==> config.mk <==
export PLATFORM = asap7
export DESIGN_NAME = bit5_decode
export DESIGN_NICKNAME = d
export VERILOG_FILES = /design/src/rtl/bit5_pkg.sv /design/src/rtl/bit5_decode.sv
export SDC_FILE = /design/constraint.sdc
export NUM_CORES = 1
export LEC_CHECK = 0
export BUFFER_PORTS_ARGS = -buffer_cell BUFx2_ASAP7_75t_R
export CORE_MARGIN = 2.5
export CORE_UTILIZATION = 54
export CORNER = WC
export DETAILED_ROUTE_END_ITERATION = 6
export GPL_TIMING_DRIVEN = 0
export PLACE_DENSITY = 0.8
export SYNTH_ARGS = -nofsm -noshare
export SYNTH_HDL_FRONTEND = slang
export SYNTH_SLANG_ARGS = --single-unit
export TNS_END_PERCENT = 20
==> constraint.sdc <==
# times in ps, capacitances in fF
create_clock -name clk -period 710 [get_ports clk]
set_input_delay 142 -clock clk [delete_from_list [all_inputs] [get_ports clk]]
set_output_delay 142 -clock clk [all_outputs]
set_load 2 [all_outputs]
==> src/rtl/bit5_pkg.sv <==
// Shared types and helpers for the five-buffer one-hot select decoder.
package bit5_pkg;

  localparam int BUF_MAX = 5;

  typedef enum logic {
    IDLE = 1'b0,
    RUN  = 1'b1
  } state_t;

  // Out-of-range indices decode to all-zero so sel can never be multi-hot.
  function automatic logic [BUF_MAX-1:0] idx_to_onehot(input logic [2:0] i);
    logic [BUF_MAX-1:0] oh;
    oh = '0;
    if (i < 3'(BUF_MAX))
      oh = BUF_MAX'(1) << i;
    return oh;
  endfunction

endpackage

==> src/rtl/bit5_decode.sv <==
// Frame-buffer rotation controller: tracks the active buffer index and drives a
// registered one-hot select with change and load-error pulses.
module bit5_decode
  import bit5_pkg::*;
#(
  parameter bit AUTO_START = 1'b0
) (
  input  logic         clk,
  input  logic         rst_n,
  input  logic         en,
  input  logic [2:0]   buf_num,
  input  logic [2:0]   idx,
  input  logic         idx_vld,
  input  logic         frame_done,
  output logic [4:0]   sel,
  output logic [2:0]   cur_idx,
  output logic         sel_vld,
  output logic         err
);

  state_t      state_reg, state_next;
  logic [2:0]  cur_idx_reg, cur_idx_next;
  logic [4:0]  sel_reg, sel_next;
  logic        sel_vld_reg, sel_vld_next;
  logic        err_reg, err_next;

  logic [2:0]  eff_num;
  logic [2:0]  adv_idx;
  logic        load_ok;

  always_comb begin
    eff_num = buf_num;
    if (buf_num == 3'd0)
      eff_num = 3'd1;
    else if (buf_num > 3'(BUF_MAX))
      eff_num = 3'(BUF_MAX);
  end

  assign load_ok = idx_vld && (idx < eff_num);
  assign adv_idx = (cur_idx_reg + 3'd1 >= eff_num) ? 3'd0 : cur_idx_reg + 3'd1;

  always_comb begin
    state_next   = state_reg;
    cur_idx_next = cur_idx_reg;
    err_next     = 1'b0;

    if (!en) begin
      state_next   = IDLE;
      cur_idx_next = 3'd0;
    end else begin
      unique case (state_reg)
        IDLE: begin
          err_next = idx_vld && !load_ok;
          if (load_ok) begin
            state_next   = RUN;
            cur_idx_next = idx;
          end else if (frame_done || AUTO_START) begin
            state_next   = RUN;
            cur_idx_next = 3'd0;
          end
        end
        RUN: begin
          // Buffer count shrank under us: snap back to buffer 0 and ignore strobes.
          if (cur_idx_reg >= eff_num) begin
            cur_idx_next = 3'd0;
          end else if (load_ok) begin
            cur_idx_next = idx;
          end else begin
            err_next = idx_vld;
            if (frame_done)
              cur_idx_next = adv_idx;
          end
        end
        default: begin
          state_next   = IDLE;
          cur_idx_next = 3'd0;
        end
      endcase
    end

    sel_next     = (state_next == RUN) ? idx_to_onehot(cur_idx_next) : 5'b00000;
    sel_vld_next = (sel_next != sel_reg);
  end

  always_ff @(posedge clk or negedge rst_n) begin
    if (!rst_n) begin
      state_reg   <= IDLE;
      cur_idx_reg <= 3'd0;
      sel_reg     <= 5'b00000;
      sel_vld_reg <= 1'b0;
      err_reg     <= 1'b0;
    end else begin
      state_reg   <= state_next;
      cur_idx_reg <= cur_idx_next;
      sel_reg     <= sel_next;
      sel_vld_reg <= sel_vld_next;
      err_reg     <= err_next;
    end
  end

  assign sel     = sel_reg;
  assign cur_idx = cur_idx_reg;
  assign sel_vld = sel_vld_reg;
  assign err     = err_reg;

endmodule

==> results.sh, run 1 <==
export IMPL_via_count=1013
export IMPL_slew_viol_final=0
export IMPL_yosys_area_top_type_share_pct=34.3
export IMPL_post_cts_resized_instances=0
export IMPL_endpoint_type_of_the_worst_setup_path="flip-flop"
export IMPL_crit_path_cell_trace="OR2x2 -> AO221x1 -> AO32x1 -> OR2x4 -> AO21x1 -> OR4x1 -> AO21x1 -> AO32x1 -> BUFx3"
export IMPL_irDropWorstVdd_uv=917
export IMPL_post_cts_repair_setup_buffers=0
export IMPL_grt_setup_unrepaired="false"
export IMPL_initial_utilization_pct=59.8
export IMPL_routed_wire_length_per_instance_um=1.61
export IMPL_critPathSlowestCell="DFFASRHQNx1"
export IMPL_synth_to_layout_area_growth_pct=25.7
export IMPL_wl_um=268
export IMPL_drive_gt1_share_pct=42.5
export IMPL_synth_top_cells_by_area="DFFASRHQNx1 34%, OA21x2 11%, INVx1 6.1%, NAND2x1 5.0%, AND3x1 4.3%"
export IMPL_tritoncts_clock_tree="done"
export IMPL_cpPeakStageDelay_ps=127
export IMPL_synth_ff_latch_count=11
export IMPL_cts_buf_count=3
export IMPL_synth_compound_area_share_pct=26.3
export IMPL_cp_arrival_ps=621
export IMPL_crit_fanout=7
export IMPL_yosys_area_share_simple_pct=27.0
export IMPL_hold_path_class="in2async"
export IMPL_p_sw_mw=0.0131
export IMPL_min_period_over_period_pct=79.9
export IMPL_synthesis_yosys_warnings=1
export IMPL_coreArea_um2=20.3
export IMPL_clk_root_buffer_cell="BUFx2"
export IMPL_largest_register_ffs=5
export IMPL_grt_usage_pct=3.39
export IMPL_pin_count_of_the_biggest_net_entering_global_routing=12
export IMPL_die_area_um2=94.9
export IMPL_cap_violations=0
export IMPL_dominant_combinational_cell_family_by_area_after_synthesis="simple AND/OR/NAND/NOR gates"
export IMPL_async_reset_ff_share_pct=100
export IMPL_synth_cells=100
export IMPL_seq_area_um2=4.17
export IMPL_clock_sinks=11
export IMPL_startpoint_type="flip-flop"
export IMPL_fin_worst_skew_ps=4.30
export IMPL_place_congestion=0.502
export IMPL_std_cell_rows=16
export IMPL_port_buffers=20
export IMPL_top_level_ports=21
export IMPL_post_cts_hold_buffer_count=0
export IMPL_power_per_cell_area_nw_per_um2=2380
export IMPL_n_antenna_cell=0
export IMPL_combPwrFrac_pct=41.1
export IMPL_floorplan_die_width_um=9.74
export IMPL_grt_first_pass_wirelength_um=428
export IMPL_syn_area_um2=12.1
export IMPL_power_internal_mw=0.0230
export IMPL_synth_area_per_cell_um2=0.121
export IMPL_synthDistinctLibCells=27
export IMPL_layout_nets=146
export IMPL_dp_hpwl_um=226
export IMPL_yosys_area_top_type="DFFASRHQNx1"
export IMPL_max_slew_margin_pct=69.9
export IMPL_switching_share_pct=36.2
export IMPL_dominantRegCellSynth="DFFASRHQNx1"
export IMPL_first_global_vias=970
export IMPL_timing_final_hold_violations=0
export IMPL_crit_required_ps=764
export IMPL_seq_power_share_pct=33.5
export IMPL_crit_family="compound AO/OA/AOI/OAI gates"
export IMPL_worst_path_buf_inv=1
export IMPL_dieHeight_um=9.74
export IMPL_detailedRoute_firstPassIterationCount=2
export IMPL_globalRoute_totalOverflow=0
export IMPL_ys_seq_area_share_pct=34.3
export IMPL_fillers=125
export IMPL_yosys_area_share_adder_pct=0
export IMPL_remaining_drc_errors=0
export IMPL_clock_tree_buffer_depth=2
export IMPL_antenna_violating_nets_post_route=0
export IMPL_multi_input_comb_area_um2=6.63
export IMPL_h_tree_depth=1
export IMPL_tns_ps=0
export IMPL_layout_min_cycle_time_ps=567
export IMPL_first_iter_violations=46
export IMPL_finalSetupViolations=0
export IMPL_route_detailed_vias_per_inst=6.10
export IMPL_worst_setup_path_type="reg2reg"
export IMPL_clk_insertion_delay_late_ps=59
export IMPL_maximum_achievable_frequency_mhz=1760
export IMPL_clock_power_share_pct=25.4
export IMPL_synth_xor_area_share_pct=1.32
export IMPL_hold_slack_ps=80.2
export IMPL_run_status="completed"
export IMPL_cellLeakagePower_nw=159
export IMPL_timing_worst_slew_pin_value_ps=96.2
export IMPL_clk_pin_slew_ps=33
==> worst paths after layout <==
kind | to | depth (start not counted) | from | slack [ps]
worst max-delay path | sel_vld | 9 | cur_idx[0] | 143
worst min-delay path | err | 1 | rst_n | 80
worst max register to register | sel_vld | 9 | cur_idx[0] | 143
worst min register to register | state_reg | 3 | state_reg | 132
max in group asynchronous | cur_idx[2] | 1 | rst_n | 605
min in group clk | err | 2 | idx_vld | 107
==> synth_stat cells (3+ instances only) <==
cell type	count
DFFASRHQNx1	11
OAI21x1	3
OA21x2	13
AND2x2	4
INVx1	17
OR4x1	3
BUFx3	3
AO21x1	5
OR2x2	4
NAND2x1	7
NOR2x1	3
AO32x1	3
AND3x1	6
==> stage by stage <==
| stage | worst slack (ps) | util (%) | total power, mW | std cells | area [um^2] |
|---|---|---|---|---|---|
| 5_1_grt | 132 | 75.2 | 0.0376 | 166 | 15.3 |
| 2_1_floorplan | 157 | - | 0.0235 | 110 | 12.6 |
| 3_3_place_gp | 92.1 | 73.8 | 0.0271 | 162 | 15.0 |
| 4_1_cts | 146 | 75.2 | 0.0363 | 166 | 15.3 |
| 6_report | 143 | 75.2 | 0.0363 | 166 | 15.3 |
| 3_5_place_dp | 91.7 | 73.8 | 0.0273 | 162 | 15.0 |
==> layout make-up <==
cell class	count	area share [%]
buffer	4	2.67
clock buffer	4	1.91
inverter	19	5.83
multi-input combinational	65	43.5
sequential	11	27.3
tap	32	6.11
tie	11	3.15
timing repair buffer	20	9.55
==> routing by layer <==
layer	routed length, um	global-route usage, %
M7	0	0
M6	0	0
M5	22	2.06
M4	30	1.33
M3	118	6.39
M2	96	6.74
==> logic make-up after synthesis <==
| group | after synthesis |
|---|---|
| AOI/OAI and AO/OA | 29 |
| buffers and inverters | 23 |
| DFF | 11 |
| other | 1 |
| xor gates and xnor gates | 1 |
| and+or+nand+nor | 35 |
==> layout by cell type, fill, tap and decap left out <==
| cell | synthesis | layout |
|---|---|---|
| BUFx2 | 0 | 24 |
| INVx1 | 17 | 17 |
| OA21x2 | 13 | 13 |
| DFFASRHQNx1 | 11 | 11 |
| TIEHIx1 | 1 | 11 |
| NAND2x1 | 7 | 7 |
| AND3x1 | 6 | 6 |
| AO21x1 | 5 | 5 |
| OR2x2 | 4 | 4 |
| AND2x2 | 4 | 4 |
| NOR2x1 | 3 | 3 |
| OAI21x1 | 3 | 3 |
| AO32x1 | 3 | 3 |
| BUFx3 | 3 | 3 |
| OR4x1 | 3 | 3 |
| AO221x1 | 2 | 2 |
| OA211x2 | 2 | 2 |
| OR2x4 | 2 | 2 |
| AND4x1 | 2 | 2 |
| BUFx6f | 1 | 1 |
| INVx2 | 1 | 1 |
| AND5x1 | 1 | 1 |
| AOI221x1 | 1 | 1 |
| INVx4 | 1 | 1 |
| XNOR2x2 | 1 | 1 |
| AND4x2 | 1 | 1 |
| OR3x1 | 1 | 1 |
| OR5x1 | 1 | 1 |
==> power groups by stage <==
stage	Combinational (mW)	Clock [mW]	Sequential (mW)
finish	0.0149	0.00923	0.0122
global route	0.0157	0.00967	0.0122
CTS	0.0150	0.00922	0.0122
detailed placement	0.0148	0	0.0124
global placement	0.0146	0	0.0124
floorplan	0.0112	0	0.0123
(Power assumes the default switching activity.)
==> run 2: changes to the inputs <==
clock period = 544 ps   (was 710 ps; I/O delays follow)
==> results.sh, run 2 (synthesis results as in run 1) <==
export IMPL_via_count=1052
export IMPL_clk_pin_slew_ps=34
export IMPL_run_status="completed"
export IMPL_timing_final_hold_violations=0
export IMPL_setup_slack_ps=23.7
export IMPL_top_level_ports=21
export IMPL_drive_gt1_share_pct=43.7
export IMPL_post_cts_hold_buffer_count=0
export IMPL_remaining_drc_errors=0
export IMPL_initial_utilization_pct=59.8
export IMPL_dp_hpwl_um=226
export IMPL_coreArea_um2=20.3
export IMPL_first_global_vias=980
export IMPL_wl_um=273
export IMPL_worst_setup_path_type="reg2reg"
export IMPL_fillers=121
export IMPL_endpoint_type_of_the_worst_setup_path="flip-flop"
export IMPL_min_period_over_period_pct=95.6
export IMPL_finalSetupViolations=0
export IMPL_fin_worst_skew_ps=4.52
export IMPL_cts_buf_count=3
export IMPL_n_antenna_cell=0
export IMPL_cap_violations=0
export IMPL_irDropWorstVdd_uv=1180
export IMPL_max_slew_margin_pct=69.7
export IMPL_place_congestion=0.502
export IMPL_h_tree_depth=1
export IMPL_largest_register_ffs=5
export IMPL_clock_tree_buffer_depth=2
export IMPL_floorplan_die_width_um=9.74
export IMPL_layout_common_cells="27 x BUFx2, 17 x INVx1, 13 x OA21x2, 11 x DFFASRHQNx1, 11 x TIEHIx1"
export IMPL_dp_cells=162
export IMPL_globalRoute_totalOverflow=0
export IMPL_routed_wire_length_per_instance_um=1.63
export IMPL_grt_setup_unrepaired="false"
export IMPL_final_util_pct=75.8
export IMPL_pin_count_of_the_biggest_net_entering_global_routing=12
export IMPL_grt_first_pass_wirelength_um=437
export IMPL_cp_arrival_ps=572
export IMPL_crit_fanout=5
export IMPL_route_detailed_vias_per_inst=6.30
export IMPL_critPathSlowestCell="DFFASRHQNx1"
export IMPL_cpPeakStageDelay_ps=117
export IMPL_cellLeakagePower_nw=160
export IMPL_tritoncts_clock_tree="done"
export IMPL_layout_min_cycle_time_ps=520
export IMPL_synth_to_layout_area_growth_pct=26.7
export IMPL_clk_insertion_delay_late_ps=59
export IMPL_port_buffers=20
export IMPL_wl_m3_um=123
export IMPL_hold_path_class="in2async"
export IMPL_tns_ps=0
export IMPL_preCtsSetupSlack_ps=-41.1
export IMPL_std_cell_rows=16
export IMPL_timing_critical_path_mode_cell="AO32x1"
export IMPL_crit_required_ps=595
export IMPL_detailedRoute_firstPassIterationCount=4
export IMPL_timing_worst_slew_pin_value_ps=96.9
export IMPL_power_per_cell_area_nw_per_um2=3090
export IMPL_routed_wl_m4_um=30
export IMPL_clk_root_buffer_cell="BUFx2"
export IMPL_maximum_achievable_frequency_mhz=1920
export IMPL_mostFrequentLayoutCell="BUFx2"
export IMPL_grt_usage_pct=3.46
export IMPL_layout_nets=147
export IMPL_route_layer_m2_wl_um=96
export IMPL_dieHeight_um=9.74
export IMPL_antenna_violating_nets_post_route=0
export IMPL_startpoint_type="flip-flop"
export IMPL_r2r_worst_path_cells=8
export IMPL_slew_viol_final=0
export IMPL_finish_cell_count_without_fillers=167
export IMPL_die_area_um2=94.9
export IMPL_first_iter_violations=31
export IMPL_crit_path_cell_trace="OR2x2 -> AO221x1 -> AO32x1 -> OR2x6 -> AO21x2 -> OR4x1 -> AO21x1 -> AO32x1"
export IMPL_clock_sinks=11
export IMPL_hold_slack_ps=46.7
[run 2: cell count changes in the layout (fill, tap and decap cells not counted), sizes merged]
cell	previous run	this run
BUF	28	29
[run 2: final timing paths]
kind / endpoint / from / slack (ps)
hold reg to reg: sel_vld / sel[3] / 134
min in group clk: err / idx_vld / 74
setup / recovery: sel_vld / cur_idx[0] / 24
hold / removal: err / rst_n / 47
setup reg to reg: sel_vld / cur_idx[0] / 24
max in group asynchronous: cur_idx[2] / rst_n / 472
[run 2: layout make-up]
type	instances	area [um^2]	share of cell area (%)
Multi-Input combinational cell	65	6.71	43.6
Tap cell	32	0.933	6.07
Inverter	19	0.889	5.78
Clock buffer	4	0.292	1.90
Sequential cell	11	4.17	27.1
Buffer	2	0.233	1.52
Timing Repair Buffer	23	1.68	10.9
Tie cell	11	0.481	3.13
[run 2: critical path, delay by kind of cell, from the launching register on]
family,cells,cell delay [ps]
compound gates,5,244
flops,1,117
simple gates,3,150
[run 2: repair_timing]
item	4_1_cts	5_1_grt
resized for setup	1	1
pin swaps	3	9
hold endpoints to repair	0	0
endpoints found under the setup margin	1	1
setup buffers	3	0
gates cloned	0	0
[run 2: power by group]
group	internal (mW)	switching, mW	leakage [nW]
Combinational	0.00978	0.00973	133
Sequential	0.0145	0.00126	22.4
Clock	0.00579	0.00625	3.77
Total	0.0301	0.0172	160
[run 2: layer usage]
metal,vias up,share of wire (%),track usage (%)
M1,402,-,-
M2,545,35,6.99
M3,81,45,6.49
M4,22,11,1.33
M5,2,8.1,2.06
M6,0,0,0
M7,-,0,0
[run 2: metrics by stage]
stage | total power [mW] | instance area, um^2
3_3_place_gp | 0.0353 | 15.0
2_1_floorplan | 0.0307 | 12.6
6_report | 0.0475 | 15.4
3_5_place_dp | 0.0355 | 15.0
5_1_grt | 0.0492 | 15.4
4_1_cts | 0.0480 | 15.5
==> run 3: changes to the inputs <==
ABC_AREA = 1   (was default)
PLACE_DENSITY = 0.78   (was 0.8)
==> results.sh, run 3 <==
export IMPL_finalSetupViolations=0
export IMPL_layout_nets=207
export IMPL_port_buffers=18
export IMPL_remaining_drc_errors=0
export IMPL_setup_slack_ps=1.87
export IMPL_fin_worst_skew_ps=4.69
export IMPL_layout_min_cycle_time_ps=542
export IMPL_dominantRegCellSynth="DFFASRHQNx1"
export IMPL_clock_tree_buffer_depth=2
export IMPL_clock_sinks=11
export IMPL_cts_buf_count=3
export IMPL_worstReg2RegStart="cur_idx[0]"
export IMPL_power_total_mw=0.0646
export IMPL_grt_usage_pct=3.68
export IMPL_routed_wire_length_per_instance_um=1.45
export IMPL_drive_gt1_share_pct=39.0
export IMPL_first_global_vias=1201
export IMPL_max_slew_margin_pct=64.3
export IMPL_synth_ff_latch_count=11
export IMPL_power_per_cell_area_nw_per_um2=2870
export IMPL_cap_violations=0
export IMPL_finish_cell_count_without_fillers=235
export IMPL_ys_seq_area_share_pct=24.3
export IMPL_dieHeight_um=10.6
export IMPL_startpoint_type="input pin"
export IMPL_final_util_pct=75.0
export IMPL_coreArea_um2=30.0
export IMPL_worst_setup_path_type="in2reg"
export IMPL_r2r_setup_slack_ps=7
export IMPL_timing_worst_slew_pin_value_ps=114
export IMPL_synthDistinctLibCells=24
export IMPL_irDropWorstVdd_uv=1420
export IMPL_tritoncts_clock_tree="done"
export IMPL_via_count=1280
export IMPL_syn_area_um2=17.2
export IMPL_synth_top_cells_by_area="DFFASRHQNx1 24%, AOI21x1 12%, NOR2x1 9.2%, NAND2x1 8.1%, OAI21x1 8.1%"
export IMPL_async_reset_ff_share_pct=100
export IMPL_clk_insertion_delay_late_ps=59
export IMPL_detailedRoute_firstPassIterationCount=2
export IMPL_maximum_achievable_frequency_mhz=1840
export IMPL_yosys_area_top_type_share_pct=24.3
export IMPL_crit_fanout=7
export IMPL_initial_utilization_pct=57.2
export IMPL_antenna_violating_nets_post_route=0
export IMPL_timing_rr_end="sel_vld"
export IMPL_n_antenna_cell=0
export IMPL_slew_viol_final=0
export IMPL_layout_common_cells="40 x BUFx2, 25 x INVx1, 17 x AOI21x1, 17 x NOR2x1, 13 x NAND2x1"
export IMPL_route_detailed_vias_per_inst=5.45
export IMPL_grt_setup_unrepaired="true"
export IMPL_run_status="completed"
export IMPL_dp_cells=209
export IMPL_clk_root_buffer_cell="BUFx2"
export IMPL_globalRoute_totalOverflow=0
export IMPL_first_iter_violations=2
export IMPL_h_tree_depth=1
export IMPL_place_congestion=0.476
export IMPL_synth_cells=141
export IMPL_wl_um=340
export IMPL_min_period_over_period_pct=99.7
export IMPL_post_cts_hold_buffer_count=0
export IMPL_yosys_area_top_type="DFFASRHQNx1"
export IMPL_crit_required_ps=573
export IMPL_mostFrequentLayoutCell="BUFx2"
export IMPL_r2r_worst_path_cells=13
export IMPL_preCtsSetupSlack_ps=-75.8
export IMPL_pin_count_of_the_biggest_net_entering_global_routing=12
export IMPL_cp_arrival_ps=571
export IMPL_top_level_ports=21
export IMPL_largest_register_ffs=5
export IMPL_hold_path_class="in2async"
export IMPL_synth_to_layout_area_growth_pct=31.0
export IMPL_die_area_um2=113
export IMPL_dp_hpwl_um=277
export IMPL_grt_first_pass_wirelength_um=547
export IMPL_synthesis_yosys_warnings=1
export IMPL_clk_pin_slew_ps=31
export IMPL_timing_final_hold_violations=0
export IMPL_endpoint_type_of_the_worst_setup_path="flip-flop"
export IMPL_std_cell_rows=20
export IMPL_floorplan_die_width_um=10.6
export IMPL_synth_common_cells="25 x INVx1, 18 x NOR2x1, 17 x AOI21x1"
export IMPL_post_synth_top_count_cell="INVx1"
export IMPL_cellLeakagePower_nw=230
export IMPL_synth_area_per_cell_um2=0.122
-- run 3: kinds of logic (layout without fill, tap and decap cells) --
kind of cell / after synthesis / count (layout) / share of synthesized area [%]
other: 1 / 11 / 0.254
AO/OA/AOI/OAI: 31 / 31 / 21.2
XOR/XNOR: 6 / 6 / 5.68
flip-flops: 11 / 11 / 24.3
AND/OR/NAND/NOR: 59 / 59 / 37.4
buffers and inverters: 33 / 77 / 11.2
-- run 3: per-layer routing --
layer	vias to the layer above	track usage, %	wire, um
M6	0	0	0
M1	525	-	-
M2	683	6.81	112
M4	11	2.25	35
M7	-	0	0
M5	0	0.577	10
M3	61	8.09	180
-- run 3: where the power goes --
group	internal, mW	total [mW]	switching [mW]
clock network	0.00578	0.0117	0.00595
logic	0.0155	0.0370	0.0213
registers	0.0149	0.0159	0.000953
-- run 3: layout make-up --
class / count / area [um^2]
inverter: 29 / 1.44
tie: 11 / 0.481
fill: 155 / 7.52
timing repair buffer: 40 / 3.05
buffer: 4 / 0.627
sequential: 11 / 4.17
clock buffer: 4 / 0.292
multi-input combinational: 96 / 11.3
tap: 40 / 1.17
-- run 3: worst max-delay path by stage --
stage	from	end	slack (ps)	cells past startpoint
finish	buf_num[1]	sel_vld	2	15
floorplan	buf_num[2]	sel_vld	-12	14
global placement	buf_num[1]	sel_vld	-66	14
detailed placement	buf_num[1]	sel_vld	-76	15
global route	cur_idx[0]	sel_vld	-11	13
CTS	cur_idx[0]	sel_vld	1	13
-- run 3: stage by stage --
stage          TNS, ps  area, um^2  hold WS, ps
2_1_floorplan    -12.1        17.6         80.6
3_3_place_gp     -65.5        20.1          118
3_5_place_dp     -75.8        20.1          118
4_1_cts              0        21.2         48.9
5_1_grt          -10.8        22.5         44.4
6_report             0        22.5         47.7
-- run 3: repair_timing --
action | CTS | global route
resized for setup | 6 | 3
pin swaps | 6 | 13
setup buffers | 6 | 16
endpoints found under the setup margin | 1 | 1
-- run 3: worst max-delay path: stages --
cell and delay, ps:
BUFx2 38, INVx4 25, NAND2x2 20, AOI21x1 22
INVx2 17, AOI21x1 58, BUFx3 49, NAND3x1 18
NAND2x1 28, NOR2x2 39, NOR2x2 33, NAND2x2 19
XOR2x2 54, NOR2x2 21, NAND2x2 18
